===== config.mk =====
export PLATFORM = asap7
export DESIGN_NAME = divider_controller_flat
export DESIGN_NICKNAME = d
export VERILOG_FILES = /design/src/rtl/div_pkg.sv /design/src/rtl/divider_controller_if.sv /design/src/rtl/div_step_counter.sv /design/src/rtl/divider_controller.sv /design/src/flat_wrapper.sv
export SDC_FILE = /design/constraint.sdc
export NUM_CORES = 1
export LEC_CHECK = 0
export BUFFER_PORTS_ARGS = -buffer_cell BUFx2_ASAP7_75t_R
export CORE_ASPECT_RATIO = 1.25
export CORE_MARGIN = 2
export CORE_UTILIZATION = 50
export CORNER = TC
export CTS_BUF_LIST = BUFx16f_ASAP7_75t_R
export DETAILED_ROUTE_END_ITERATION = 16
export PLACE_DENSITY_LB_ADDON = 0.12
export RECOVER_POWER = 50
export SLEW_MARGIN = 10
export SYNTH_ARGS = -nofsm -noshare
export SYNTH_HDL_FRONTEND = slang
export SYNTH_SLANG_ARGS = --single-unit

===== constraint.sdc =====
# times in ps, capacitances in fF
create_clock -name clk -period 957 [get_ports clk]
set_input_delay 47.85 -clock clk [delete_from_list [all_inputs] [get_ports clk]]
set_output_delay 47.85 -clock clk [all_outputs]
set_load 1 [all_outputs]

===== src/rtl/div_pkg.sv =====
// Shared types and constants for the multi-cycle DIV/DIVU sequencer.
package div_pkg;

   localparam int DIV_WIDTH = 32;

   // Quotient reported for a zero divisor: all ones, as the MIPS core expects.
   localparam logic [DIV_WIDTH-1:0] DIV_ZERO_QUOTIENT = '1;

   typedef enum logic [2:0] {
      IDLE  = 3'd0,
      LOAD  = 3'd1,
      ITER  = 3'd2,
      FIXUP = 3'd3,
      DONE  = 3'd4
   } div_state_t;

   function automatic logic is_busy_state(input div_state_t s);
      return (s == LOAD) || (s == ITER) || (s == FIXUP);
   endfunction

endpackage


===== src/rtl/divider_controller_if.sv =====
// Request/result bundle between the execute stage (master) and the divider (slave).
interface divider_controller_if #(
   parameter int WIDTH = div_pkg::DIV_WIDTH
);
   logic             start;
   logic             signed_op;
   logic [WIDTH-1:0] dividend;
   logic [WIDTH-1:0] divisor;
   logic             busy;
   logic             done;
   logic [WIDTH-1:0] quotient;
   logic [WIDTH-1:0] remainder;
   logic             div_zero;

   modport master (
      output start, signed_op, dividend, divisor,
      input  busy, done, quotient, remainder, div_zero
   );

   modport slave (
      input  start, signed_op, dividend, divisor,
      output busy, done, quotient, remainder, div_zero
   );
endinterface


===== src/rtl/div_step_counter.sv =====
// Loadable down counter that paces the one-bit-per-clock division loop.
import div_pkg::*;

module div_step_counter #(
   parameter int WIDTH = DIV_WIDTH,
   parameter int CW    = $clog2(WIDTH)
) (
   input  logic          clk,
   input  logic          reset,
   input  logic          load,
   input  logic          en,
   input  logic [CW-1:0] load_value,
   output logic          zero
);

   logic [CW-1:0] count_reg;
   logic [CW-1:0] count_next;

   // Load has priority; the count parks at zero instead of wrapping.
   always_comb begin
      count_next = count_reg;
      if (load) begin
         count_next = load_value;
      end else if (en && (count_reg != '0)) begin
         count_next = count_reg - 1'b1;
      end
   end

   always_ff @(posedge clk) begin
      if (!reset) begin
         count_reg <= '0;
      end else begin
         count_reg <= count_next;
      end
   end

   assign zero = (count_reg == '0);

endmodule


===== src/rtl/divider_controller.sv =====
// Radix-2 restoring DIV/DIVU sequencer: sign handling, divide-by-zero result,
// one quotient bit per clock, registered results with a one-cycle Done pulse.
import div_pkg::*;

module divider_controller #(
   parameter int WIDTH = DIV_WIDTH
) (
   input  logic                 clk,
   input  logic                 reset,
   divider_controller_if.slave  bus
);

   localparam int               CW        = $clog2(WIDTH);
   localparam logic [CW-1:0]    LAST_STEP = CW'(WIDTH - 1);
   localparam logic [WIDTH-1:0] ZERO_Q    = {WIDTH{DIV_ZERO_QUOTIENT[0]}};

   div_state_t       state_reg;
   div_state_t       state_next;
   logic             busy_reg;
   logic             busy_next;
   logic             done_reg;
   logic             done_next;

   logic [WIDTH-1:0] dividend_reg;
   logic [WIDTH-1:0] divisor_reg;
   logic             signed_reg;
   logic [WIDTH-1:0] d_mag_reg;
   logic [WIDTH-1:0] r_reg;
   logic [WIDTH-1:0] q_reg;
   logic             neg_q_reg;
   logic             neg_r_reg;
   logic [WIDTH-1:0] quotient_reg;
   logic [WIDTH-1:0] remainder_reg;
   logic             div_zero_reg;

   logic             divisor_is_zero;
   logic             dividend_neg;
   logic             divisor_neg;
   logic [WIDTH-1:0] dividend_mag;
   logic [WIDTH-1:0] divisor_mag;
   logic [WIDTH:0]   r_shift;
   logic [WIDTH:0]   trial;
   logic [WIDTH-1:0] r_step;
   logic [WIDTH-1:0] q_step;

   logic             ctr_load;
   logic             ctr_en;
   logic             step_zero;

   div_step_counter #(
      .WIDTH (WIDTH),
      .CW    (CW)
   ) u_step_counter (
      .clk        (clk),
      .reset      (reset),
      .load       (ctr_load),
      .en         (ctr_en),
      .load_value (LAST_STEP),
      .zero       (step_zero)
   );

   // State register; busy/done are registered from the next state so no
   // output is decoded combinationally.
   always_ff @(posedge clk) begin
      if (!reset) begin
         state_reg <= IDLE;
         busy_reg  <= 1'b0;
         done_reg  <= 1'b0;
      end else begin
         state_reg <= state_next;
         busy_reg  <= busy_next;
         done_reg  <= done_next;
      end
   end

   always_comb begin
      state_next = state_reg;
      case (state_reg)
         IDLE:    if (bus.start) state_next = LOAD;
         LOAD:    state_next = divisor_is_zero ? DONE : ITER;
         ITER:    if (step_zero) state_next = FIXUP;
         FIXUP:   state_next = DONE;
         DONE:    state_next = IDLE;
         default: state_next = IDLE;
      endcase
   end

   always_comb begin
      busy_next = is_busy_state(state_next);
      done_next = (state_next == DONE);
      ctr_load  = (state_reg == LOAD) && !divisor_is_zero;
      ctr_en    = (state_reg == ITER);
   end

   // Magnitudes: in signed mode a set MSB means negative. The most negative
   // value maps to itself, which is the correct unsigned magnitude.
   always_comb begin
      divisor_is_zero = (divisor_reg == '0);
      dividend_neg    = signed_reg & dividend_reg[WIDTH-1];
      divisor_neg     = signed_reg & divisor_reg[WIDTH-1];
      dividend_mag    = dividend_neg ? -dividend_reg : dividend_reg;
      divisor_mag     = divisor_neg  ? -divisor_reg  : divisor_reg;
   end

   // One restoring step: shift {R,Q} left, try subtracting the divisor at
   // WIDTH+1 bits, keep the difference when it did not go negative.
   always_comb begin
      r_shift = {r_reg, q_reg[WIDTH-1]};
      trial   = r_shift - {1'b0, d_mag_reg};
      if (!trial[WIDTH]) begin
         r_step = trial[WIDTH-1:0];
         q_step = {q_reg[WIDTH-2:0], 1'b1};
      end else begin
         r_step = r_shift[WIDTH-1:0];
         q_step = {q_reg[WIDTH-2:0], 1'b0};
      end
   end

   always_ff @(posedge clk) begin
      if (!reset) begin
         dividend_reg  <= '0;
         divisor_reg   <= '0;
         signed_reg    <= 1'b0;
         d_mag_reg     <= '0;
         r_reg         <= '0;
         q_reg         <= '0;
         neg_q_reg     <= 1'b0;
         neg_r_reg     <= 1'b0;
         quotient_reg  <= '0;
         remainder_reg <= '0;
         div_zero_reg  <= 1'b0;
      end else begin
         case (state_reg)
            IDLE: begin
               if (bus.start) begin
                  dividend_reg <= bus.dividend;
                  divisor_reg  <= bus.divisor;
                  signed_reg   <= bus.signed_op;
               end
            end
            LOAD: begin
               if (divisor_is_zero) begin
                  quotient_reg  <= ZERO_Q;
                  remainder_reg <= dividend_reg;
                  div_zero_reg  <= 1'b1;
               end else begin
                  q_reg     <= dividend_mag;
                  d_mag_reg <= divisor_mag;
                  r_reg     <= '0;
                  neg_q_reg <= dividend_neg ^ divisor_neg;
                  neg_r_reg <= dividend_neg;
               end
            end
            ITER: begin
               r_reg <= r_step;
               q_reg <= q_step;
            end
            FIXUP: begin
               quotient_reg  <= neg_q_reg ? -q_reg : q_reg;
               remainder_reg <= neg_r_reg ? -r_reg : r_reg;
               div_zero_reg  <= 1'b0;
            end
            default: ;
         endcase
      end
   end

   assign bus.busy      = busy_reg;
   assign bus.done      = done_reg;
   assign bus.quotient  = quotient_reg;
   assign bus.remainder = remainder_reg;
   assign bus.div_zero  = div_zero_reg;

endmodule


===== src/flat_wrapper.sv =====
// flat-port wrapper written by rule: the top's interface ports become plain ports
module divider_controller_flat 
#(
   parameter int WIDTH = DIV_WIDTH
)
  (clk, reset, bus_start, bus_signed_op, bus_dividend, bus_divisor, bus_busy, bus_done, bus_quotient, bus_remainder, bus_div_zero);
  divider_controller_if #(.WIDTH(WIDTH)) bus_i ();
  input  logic clk;
  input  logic reset;
  input wire logic [$bits(bus_i.start)-1:0] bus_start;
  input wire logic [$bits(bus_i.signed_op)-1:0] bus_signed_op;
  input wire logic [$bits(bus_i.dividend)-1:0] bus_dividend;
  input wire logic [$bits(bus_i.divisor)-1:0] bus_divisor;
  output wire logic [$bits(bus_i.busy)-1:0] bus_busy;
  output wire logic [$bits(bus_i.done)-1:0] bus_done;
  output wire logic [$bits(bus_i.quotient)-1:0] bus_quotient;
  output wire logic [$bits(bus_i.remainder)-1:0] bus_remainder;
  output wire logic [$bits(bus_i.div_zero)-1:0] bus_div_zero;
  assign bus_i.start = bus_start;
  assign bus_i.signed_op = bus_signed_op;
  assign bus_i.dividend = bus_dividend;
  assign bus_i.divisor = bus_divisor;
  assign bus_busy = bus_i.busy;
  assign bus_done = bus_i.done;
  assign bus_quotient = bus_i.quotient;
  assign bus_remainder = bus_i.remainder;
  assign bus_div_zero = bus_i.div_zero;
  divider_controller #(.WIDTH(WIDTH)) u_core (.clk(clk), .reset(reset), .bus(bus_i));
endmodule

## Yosys cells after proc, flatten, opt, wreduce, memory -nomap -nowiden

Index checks and enable logic that the tools add are counted.

- Word-level logic and storage cells: 72
- Output and inout port bits: 67
- Input port bits: 68
- Flip-flop bits (word level): 238

- Reductions and logical operators: 16
- Add/sub/neg operators: 6
- Bitwise gates (word level): 4
- Equality and inequality tests: 9
- Muxes and demuxes: 22

Operators with widths:

| operator | count |
|---|---|
| two-way mux 32 bit | 9 |
| one-hot mux 32 bit (2 select lines) | 4 |
| negation 32 bit | 4 |
| subtractor 33 x 32 -> 33 bit | 1 |
| zero test 32 bit | 1 |
| equality test 3 x 2 -> 1 bit (second input constant) | 4 |
| one-hot mux 3 bit (4 select lines) | 1 |
| two-way mux 5 bit | 2 |
| two-way mux 3 bit | 3 |
| AND reduction 2 bit | 4 |
| equality test 3 x 1 -> 1 bit (second input constant) | 2 |
| nonzero test 2 bit | 3 |
| zero test 5 bit | 1 |
| nonzero test 5 bit | 1 |
| subtractor 5 x 1 -> 5 bit (second input constant) | 1 |
| equality test 3 bit (second input constant) | 1 |
| zero test 3 bit | 1 |
| bitwise AND 1 bit | 2 |
| logical AND 1 bit | 2 |
| logical OR 1 bit | 2 |
| two-way mux 1 bit | 2 |
| != test 2 x 1 -> 1 bit (second input constant) | 1 |
| != test 2 bit (second input constant) | 1 |
| one-hot mux 1 bit (2 select lines) | 1 |
| other kinds (3) | 3 |

## Depth between registers and ports, before layout

Gate-level depths: netlist of the first run.

- Depth after elaboration: 6
- Mapped depth: 13
- Mapped depth without buffers: 12

## Hierarchy

Synthesis of the first run repeated with hierarchy kept, for this count alone.

- Cell total of the unflattened synthesis: 1,772
- Area total of the unflattened synthesis: 226.005 um^2

By module, submodules not included:

| module | instances | sequential area each (um^2) | area an instance (um^2) | cells each |
|---|---|---|---|---|
| divider_controller | 1 | 67.651 | 222.024 | 1,741 |
| div_step_counter | 1 | 1.458 | 3.980 | 31 |

## Worst setup path after synthesis of the first run

OpenSTA, ideal clock, no wires.

- Path kind: register -> register
- Start: register u_core.r_reg[0]
- End: register u_core.r_reg[24]
- Data arrival time: 419.3 ps
- Data required time: 937.5 ps
- Clock period less this slack: 438.8 ps
- Library setup time: 19.5 ps
- Setup slack: 518.2 ps
- Buffers on the path: 2
- Cell stages (with the launch flop): 14
- Cells stage by stage: DFFHQNx1 BUFx2 INVx1 FAx1 NOR2x1 MAJx2 OR2x2 AO21x1 AO221x1 AO211x2 XNOR2x2 BUFx3 AO32x1 AO21x1

- Cells in the longest elaborated chain, start to end: 3

Ends and longest elaborated chain:

| element | RTL line | text |
|---|---|---|
| from (decl) | divider_controller.sv:28 | `logic [WIDTH-1:0] r_reg;` |
| from (signal assigned) | divider_controller.sv:155 | `r_reg <= r_step;` |
| subtractor 33 x 32 -> 33 bit | divider_controller.sv:109 | `trial = r_shift - {1'b0, d_mag_reg};` |
| two-way mux 32 bit | divider_controller.sv:110 | `if (!trial[WIDTH]) begin` |
| one-hot mux 32 bit (2 select lines) | divider_controller.sv:133 | `case (state_reg)` |

Every way passes these cells.
A chain may end at the register's enable or synchronous reset.

## Final worst setup path of the first run

- Start: register u_core.divisor_reg[0]
- End: register u_core.r_reg[19]

- Cells in the longest elaborated chain, start to end: 3

Ends and longest elaborated chain:

| element | RTL line | text |
|---|---|---|
| from (decl) | divider_controller.sv:25 | `logic [WIDTH-1:0] divisor_reg;` |
| from (signal assigned) | divider_controller.sv:137 | `divisor_reg <= bus.divisor;` |
| zero test 32 bit | divider_controller.sv:98 | `divisor_is_zero = (divisor_reg == '0);` |
| != test 2 bit (no source line) | n/a |  |
| AND reduction 2 bit (no source line) | n/a |  |

Every way passes these cells.

==> results of run 1 <==
cell usage after synthesis, drive strengths merged:
master and number:
AND2 91, AND3 64, AND4 31, AND5 13, AO21 135, AO211 2, AO22 13, AO221 25
AO222 4, AO31 2, AO32 37, AOI21 23, AOI211 13, AOI221 13, BUF 135, DFFHQN 237
FA 1, INV 129, MAJ 12, NAND2 124, NAND3 4, NOR2 37, NOR3 2, OA21 88
OA211 142, OA22 4, OA221 1, OA222 1, OA31 4, OAI21 39, OAI22 16, OR2 46
OR3 52, OR4 5, OR5 1, XNOR2 128, XOR2 39
area by class of cell:
type,count,area (sq um),area share
clock inverters,9,0.7582,0.003255
multi-input cells,1212,137.0,0.5879
clock buffers,15,4.811,0.02066
flip-flops and latches,237,69.11,0.2967
well taps,172,5.016,0.02153
inverters,129,5.672,0.02435
repair buffers,144,10.61,0.04557
critical path, delay by kind of cell, from the launching register on:
kind	cells	cell delay, ps
simple gates	4	304
compound gates	3	207
flops	1	77
cells by family after synthesis:
group	Yosys count	share of synthesized area
flip-flops	237	0.3115
AND/OR/NAND/NOR	470	0.1954
buffers and inverters	264	0.07117
XOR/XNOR	167	0.1209
adder cells (fa/ha/maj)	13	0.008017
AO/OA/AOI/OAI	562	0.2931
worst min path at each step:
stage                             startpoint                       end  slack [ps]  cells past startpoint
finish                       bus_divisor[16]    u_core.divisor_reg[16]           7                      2
global route                 bus_divisor[18]    u_core.divisor_reg[18]           4                      2
CTS                          bus_dividend[0]    u_core.dividend_reg[0]           4                      2
detailed placement  u_core.bus.remainder[10]  u_core.bus.remainder[10]          53                      1
global placement     u_core.bus.remainder[7]   u_core.bus.remainder[7]          53                      1
floorplan           u_core.bus.remainder[10]  u_core.bus.remainder[10]          51                      1
through the flow:
| stage | total power, mW | util | cells |
|---|---|---|---|
| after floorplan | 0.7075 | - | 1713 |
| after global placement | 0.7475 | 0.5227 | 1894 |
| after detailed placement | 0.7488 | 0.5227 | 1894 |
| after CTS | 0.9660 | 0.5355 | 1918 |
| after global routing | 0.9929 | 0.5354 | 1918 |
| final | 0.9660 | 0.5354 | 1918 |
report_power, final:
| group | internal, mW | switching [mW] |
|---|---|---|
| clock | 0.113 | 0.111 |
| combinational | 0.190 | 0.172 |
| sequential | 0.337 | 0.0436 |
| total | 0.639 | 0.326 |
metal layers:
metal  wire length [um]  vias to the layer above
M1                    -                     6099
M2                 1944                     8771
M3                 2758                      732
M4                  364                      119
M5                  158                        0
M6                    0                        0
M7                    0                        -
==> results.sh, run 1 <==
export IMPL_status="finished clean"
export IMPL_row_count=86
export IMPL_fin_skew_ps=8.267
export IMPL_syn_nets=1782
export IMPL_ir_drop_v=0.001449
export IMPL_synthTopCellsByArea="DFFHQNx1, XNOR2x2, OA211x2"
export IMPL_ant_nets=0
export IMPL_required_ps=1013
export IMPL_die_area_sq_um=629.2
export IMPL_criticalPathCategory="reg2reg"
export IMPL_setup_worst_path_end_class="flop"
export IMPL_fill_cells=2311
export IMPL_numCtsBuffers=15
export IMPL_m2_usage=0.2041
export IMPL_slew_viol_final=0
export IMPL_cts_tree="built"
export IMPL_layout_commonest_cell="DFFHQNx1"
export IMPL_p_leak_nw=225.9
export IMPL_setup_tns_ps=0
export IMPL_netlist_area_sq_um=221.9
export IMPL_synth_top_area_frac=0.3115
export IMPL_dpl_hpwl_um=3895
export IMPL_ctsRootBufferMaster="BUFx16f"
export IMPL_synth_cell_types=48
export IMPL_worstPathArrival_ps=672
export IMPL_die_w_um=22.84
export IMPL_r2r_slack_ps=341
export IMPL_reg2reg_depth=7
export IMPL_io_buffers=134
export IMPL_top_usage_layer="M3"
export IMPL_clk_path_buf_depth=3
export IMPL_grt_overflow=0
export IMPL_min_period_ps=616.0
export IMPL_place_gp_congestion=0.5813
export IMPL_drv_cap=0
export IMPL_syn_inst=1713
export IMPL_grt_first_pass_wirelength_um=7900
export IMPL_cts_setup_buffers=0
export IMPL_io_pins=135
export IMPL_startpoint_type="flop"
export IMPL_cp_startpoint="u_core.divisor_reg[0]"
export IMPL_core_sq_um=435.1
export IMPL_ys_ff_latch=237
export IMPL_fmax_mhz=1623
export IMPL_wire_per_inst_um=2.725
export IMPL_drc_errors=0
export IMPL_tightestPinTransition_ps=285.8
export IMPL_slowest_delay_ps=135
export IMPL_whs_ps=7.409
export IMPL_cts_resized=0
export IMPL_synth_largest_area_cell="DFFHQNx1"
export IMPL_place_ws_ps=405.6
export IMPL_cts_sinks=237
export IMPL_critical_path_peak_fanout=31
export IMPL_via_count=15721
export IMPL_ys_seq_area_frac=0.3115
export IMPL_rsz0062_at_grt="no"
export IMPL_antennaDiodeCount=0
export IMPL_reg2reg_from="u_core.divisor_reg[0]"
export IMPL_finalWirelength_um=5226
export IMPL_postSynthAreaPerCell_sq_um=0.1295
export IMPL_crit_path_end="u_core.r_reg[19]"
export IMPL_area_growth_syn_to_layout_pct=4.988
export IMPL_crit_chain="AND5x1, AND4x1, AND4x1, AO21x1, AND3x1, AO32x1, AO21x1"
export IMPL_fin_area_sq_um=232.9
export IMPL_clkSlewWorstSetupHoldPaths_ps=16
export IMPL_hold_viol=0
export IMPL_grt_use_m3=0.2161
export IMPL_r2r_end="u_core.r_reg[19]"
export IMPL_grt_pass1_vias=14053
export IMPL_layout_drive_gt1_share=0.4244
export IMPL_layout_nets=1808
export IMPL_holdBufCountCts=0
export IMPL_cts_htree_levels=1
export IMPL_dr_pass1_iters=4
export IMPL_grt_util_m4=0.01928
export IMPL_start_util=0.5099
export IMPL_placed_cell_area_sq_um=227.4
export IMPL_dieHeight_um=27.55
export IMPL_finalSetupViolCount=0
export IMPL_grt_max_degree=95
export IMPL_p_per_area_mw_per_mm2=4147
export IMPL_crit_slowest_cell="AO21x1"
export IMPL_yosys_warnings=1
export IMPL_hp_class="in2reg"
export IMPL_avgViaCountPerCell=8.197
export IMPL_drt_iter0_drc=324
export IMPL_layout_setup_ws_ps=341.0
export IMPL_period_share=0.6436
export IMPL_slew_limit_headroom=0.1068
export IMPL_layout_common_cells="DFFHQNx1, OA211x2, BUFx2, AO21x1, INVx1"
export IMPL_grt_usage=0.09581
export IMPL_clk_latency_ps=73
(Power assumes the default switching activity.)
==> run 2, diff against run 1 <==
- ABC_AREA: default -> 1
- clock period: 957 -> 610 ps (I/O delays scaled with it)
==> results.sh, run 2 <==
export IMPL_status="finished with violations"
export IMPL_violations="max-slew violations"
export IMPL_clockPowerShare=0.173
export IMPL_clkSlewWorstSetupHoldPaths_ps=17
export IMPL_dr_pass1_iters=4
export IMPL_synth_flop_cell="DFFHQNx1"
export IMPL_clk_path_buf_depth=3
export IMPL_io_pins=135
export IMPL_rsz0062_at_grt="no"
export IMPL_grt_pass1_vias=17700
export IMPL_synth_compound_area_share=0.3187
export IMPL_drv_cap=0
export IMPL_wire_per_inst_um=2.488
export IMPL_fin_area_sq_um=285.4
export IMPL_grt_first_pass_wirelength_um=9797
export IMPL_ys_ff_latch=237
export IMPL_via_count=19336
export IMPL_criticalPathCategory="reg2reg"
export IMPL_fin_cells=2591
export IMPL_row_count=95
export IMPL_power_share_sequential=0.298
export IMPL_netlist_area_sq_um=268.9
export IMPL_dpl_hpwl_um=5053
export IMPL_grt_overflow=0
export IMPL_cts_resized=0
export IMPL_power_frac_comb=0.529
export IMPL_required_ps=668
export IMPL_drt_iter0_drc=292
export IMPL_layout_drive_gt1_share=0.2870
export IMPL_drc_errors=0
export IMPL_avgViaCountPerCell=7.463
export IMPL_place_gp_congestion=0.6007
export IMPL_layout_nets=2464
export IMPL_grt_usage=0.1018
export IMPL_setup_tns_ps=0
export IMPL_slew_viol_final=12
export IMPL_clk_latency_ps=71
export IMPL_grt_max_degree=76
export IMPL_async_flop_share=0
export IMPL_regArea_sq_um=69.11
export IMPL_crit_chain="INVx1, FAx1, INVx1, OAI21x1, AOI21x1, NAND2x1, AOI21x1, OAI21x1, NAND3x1, NAND2x1, NOR2x1, OAI21x1, AOI21x1"
export IMPL_syn_nets=2361
export IMPL_hp_class="in2reg"
export IMPL_cts_htree_levels=1
export IMPL_die_area_sq_um=740.5
export IMPL_syn_inst=2292
export IMPL_finalWirelength_um=6447
export IMPL_worstPathArrival_ps=589
export IMPL_period_share=0.8710
export IMPL_core_sq_um=530.5
export IMPL_cts_tree="built"
export IMPL_numCtsBuffers=15
export IMPL_multi_input_area_sq_um=175.1
export IMPL_area_growth_syn_to_layout_pct=6.110
export IMPL_slew_limit_headroom=-0.01117
export IMPL_internal_power_mw=1.101
export IMPL_min_period_ps=531.3
export IMPL_postSynthAreaPerCell_sq_um=0.1173
export IMPL_ir_drop_v=0.002989
export IMPL_p_leak_nw=267.2
export IMPL_cts_sinks=237
export IMPL_synth_cell_types=39
export IMPL_antennaDiodeCount=0
export IMPL_die_w_um=24.74
export IMPL_io_buffers=134
export IMPL_p_per_area_mw_per_mm2=6953
export IMPL_synth_top_area_frac=0.2570
export IMPL_post_place_cells=2506
export IMPL_synthAdderAreaFrac=0.0007590
export IMPL_layout_commonest_cell="INVx1"
export IMPL_finalSetupViolCount=0
export IMPL_startpoint_type="flop"
export IMPL_synthTopCellsByArea="DFFHQNx1, AOI21x1, NAND2x1"
export IMPL_ctsRootBufferMaster="BUFx16f"
export IMPL_tightestPinTransition_ps=323.6
export IMPL_layout_common_cells="INVx1, AOI21x1, NAND2x1, DFFHQNx1, BUFx2"
export IMPL_ant_nets=0
export IMPL_hold_viol=0
export IMPL_slowest_delay_ps=120
export IMPL_placed_cell_area_sq_um=275.9
export IMPL_dieHeight_um=29.93
export IMPL_ys_seq_area_frac=0.2570
export IMPL_start_util=0.5069
export IMPL_netlist_top_cells_count="INVx1, AOI21x1, NAND2x1"
export IMPL_fill_cells=2941
export IMPL_synth_largest_area_cell="DFFHQNx1"
export IMPL_crit_slowest_cell="NAND2x1"
export IMPL_yosys_warnings=1
export IMPL_fin_skew_ps=7.572
export IMPL_fmax_mhz=1882
export IMPL_synth_most_common_cell="INVx1"
export IMPL_synth_xor_xnor_area_share=0.08528
export IMPL_critical_path_peak_fanout=20
export IMPL_swShare=0.4448
export IMPL_synth_simple_area_share=0.2475
export IMPL_synth_comb_area_leader="compound AO/OA/AOI/OAI gates"
export IMPL_p_sw_mw=0.8826
export IMPL_setup_worst_path_end_class="flop"
## run 2: worst paths after layout
kind,slack [ps],to,cells after the start,startpoint
max,79,u_core.r_reg[9],13,u_core.r_reg[0]
min,5,u_core.dividend_reg[13],3,bus_dividend[13]
max reg2reg,79,u_core.r_reg[9],13,u_core.r_reg[0]
min reg2reg,53,u_core.bus.remainder[3],1,u_core.bus.remainder[3]
## run 2: area by class of cell
| class | instances | share of cell area |
|---|---|---|
| flip-flops and latches | 237 | 0.2422 |
| clock inverters | 8 | 0.001788 |
| inverters | 308 | 0.04793 |
| multi-input cells | 1612 | 0.6136 |
| well taps | 190 | 0.01942 |
| repair buffers | 221 | 0.05825 |
| clock buffers | 15 | 0.01686 |
## run 2: logic make-up after synthesis
logic type | count (synthesis)
DFF | 237
adders and majority gates | 1
AOI/OAI and AO/OA | 778
buffers and inverters | 443
xor gates and xnor gates | 143
and+or+nand+nor | 690
## run 2: through the flow
stage	utilization	hold slack [ps]	setup slack, ps	total power, mW
after floorplan	-	49.90	211.2	1.532
after global placement	0.5200	52.71	102.3	1.640
after detailed placement	0.5200	53.41	94.45	1.644
after CTS	0.5385	0.01445	87.57	1.986
after global routing	0.5379	0.6525	63.32	2.046
final	0.5379	5.021	78.68	1.984
## run 2: critical path: cells and delay by family, from the launching register on
kind | cells | cell delay, ps
simple gates | 4 | 193
buf+inv | 2 | 81
fa+ha+maj | 1 | 42
compound gates | 6 | 112
flops | 1 | 84
## run 2: layer usage
layer / vias to the layer above / GRT usage / wire length [um]
M7: - / 0 / 0
M6: 0 / 0 / 0
M5: 0 / 0.01701 / 166
M4: 112 / 0.01937 / 435
M3: 808 / 0.2237 / 3304
M2: 10789 / 0.2291 / 2541
M1: 7627 / - / -
## run 2: power groups by stage
stage / clock, mW / sequential, mW / combinational (mW)
2_1_floorplan: 0 / 0.585 / 0.947
3_5_place_dp: 0 / 0.607 / 1.04
5_1_grt: 0.360 / 0.594 / 1.09
3_3_place_gp: 0 / 0.607 / 1.03
6_report: 0.344 / 0.592 / 1.05
4_1_cts: 0.347 / 0.592 / 1.05
## run 2: timing repair
| item | in CTS | in global routing |
|---|---|---|
| endpoints found under the hold margin | 61 | 1 |
| setup buffers | 0 | 0 |
| hold buffers | 61 | 1 |
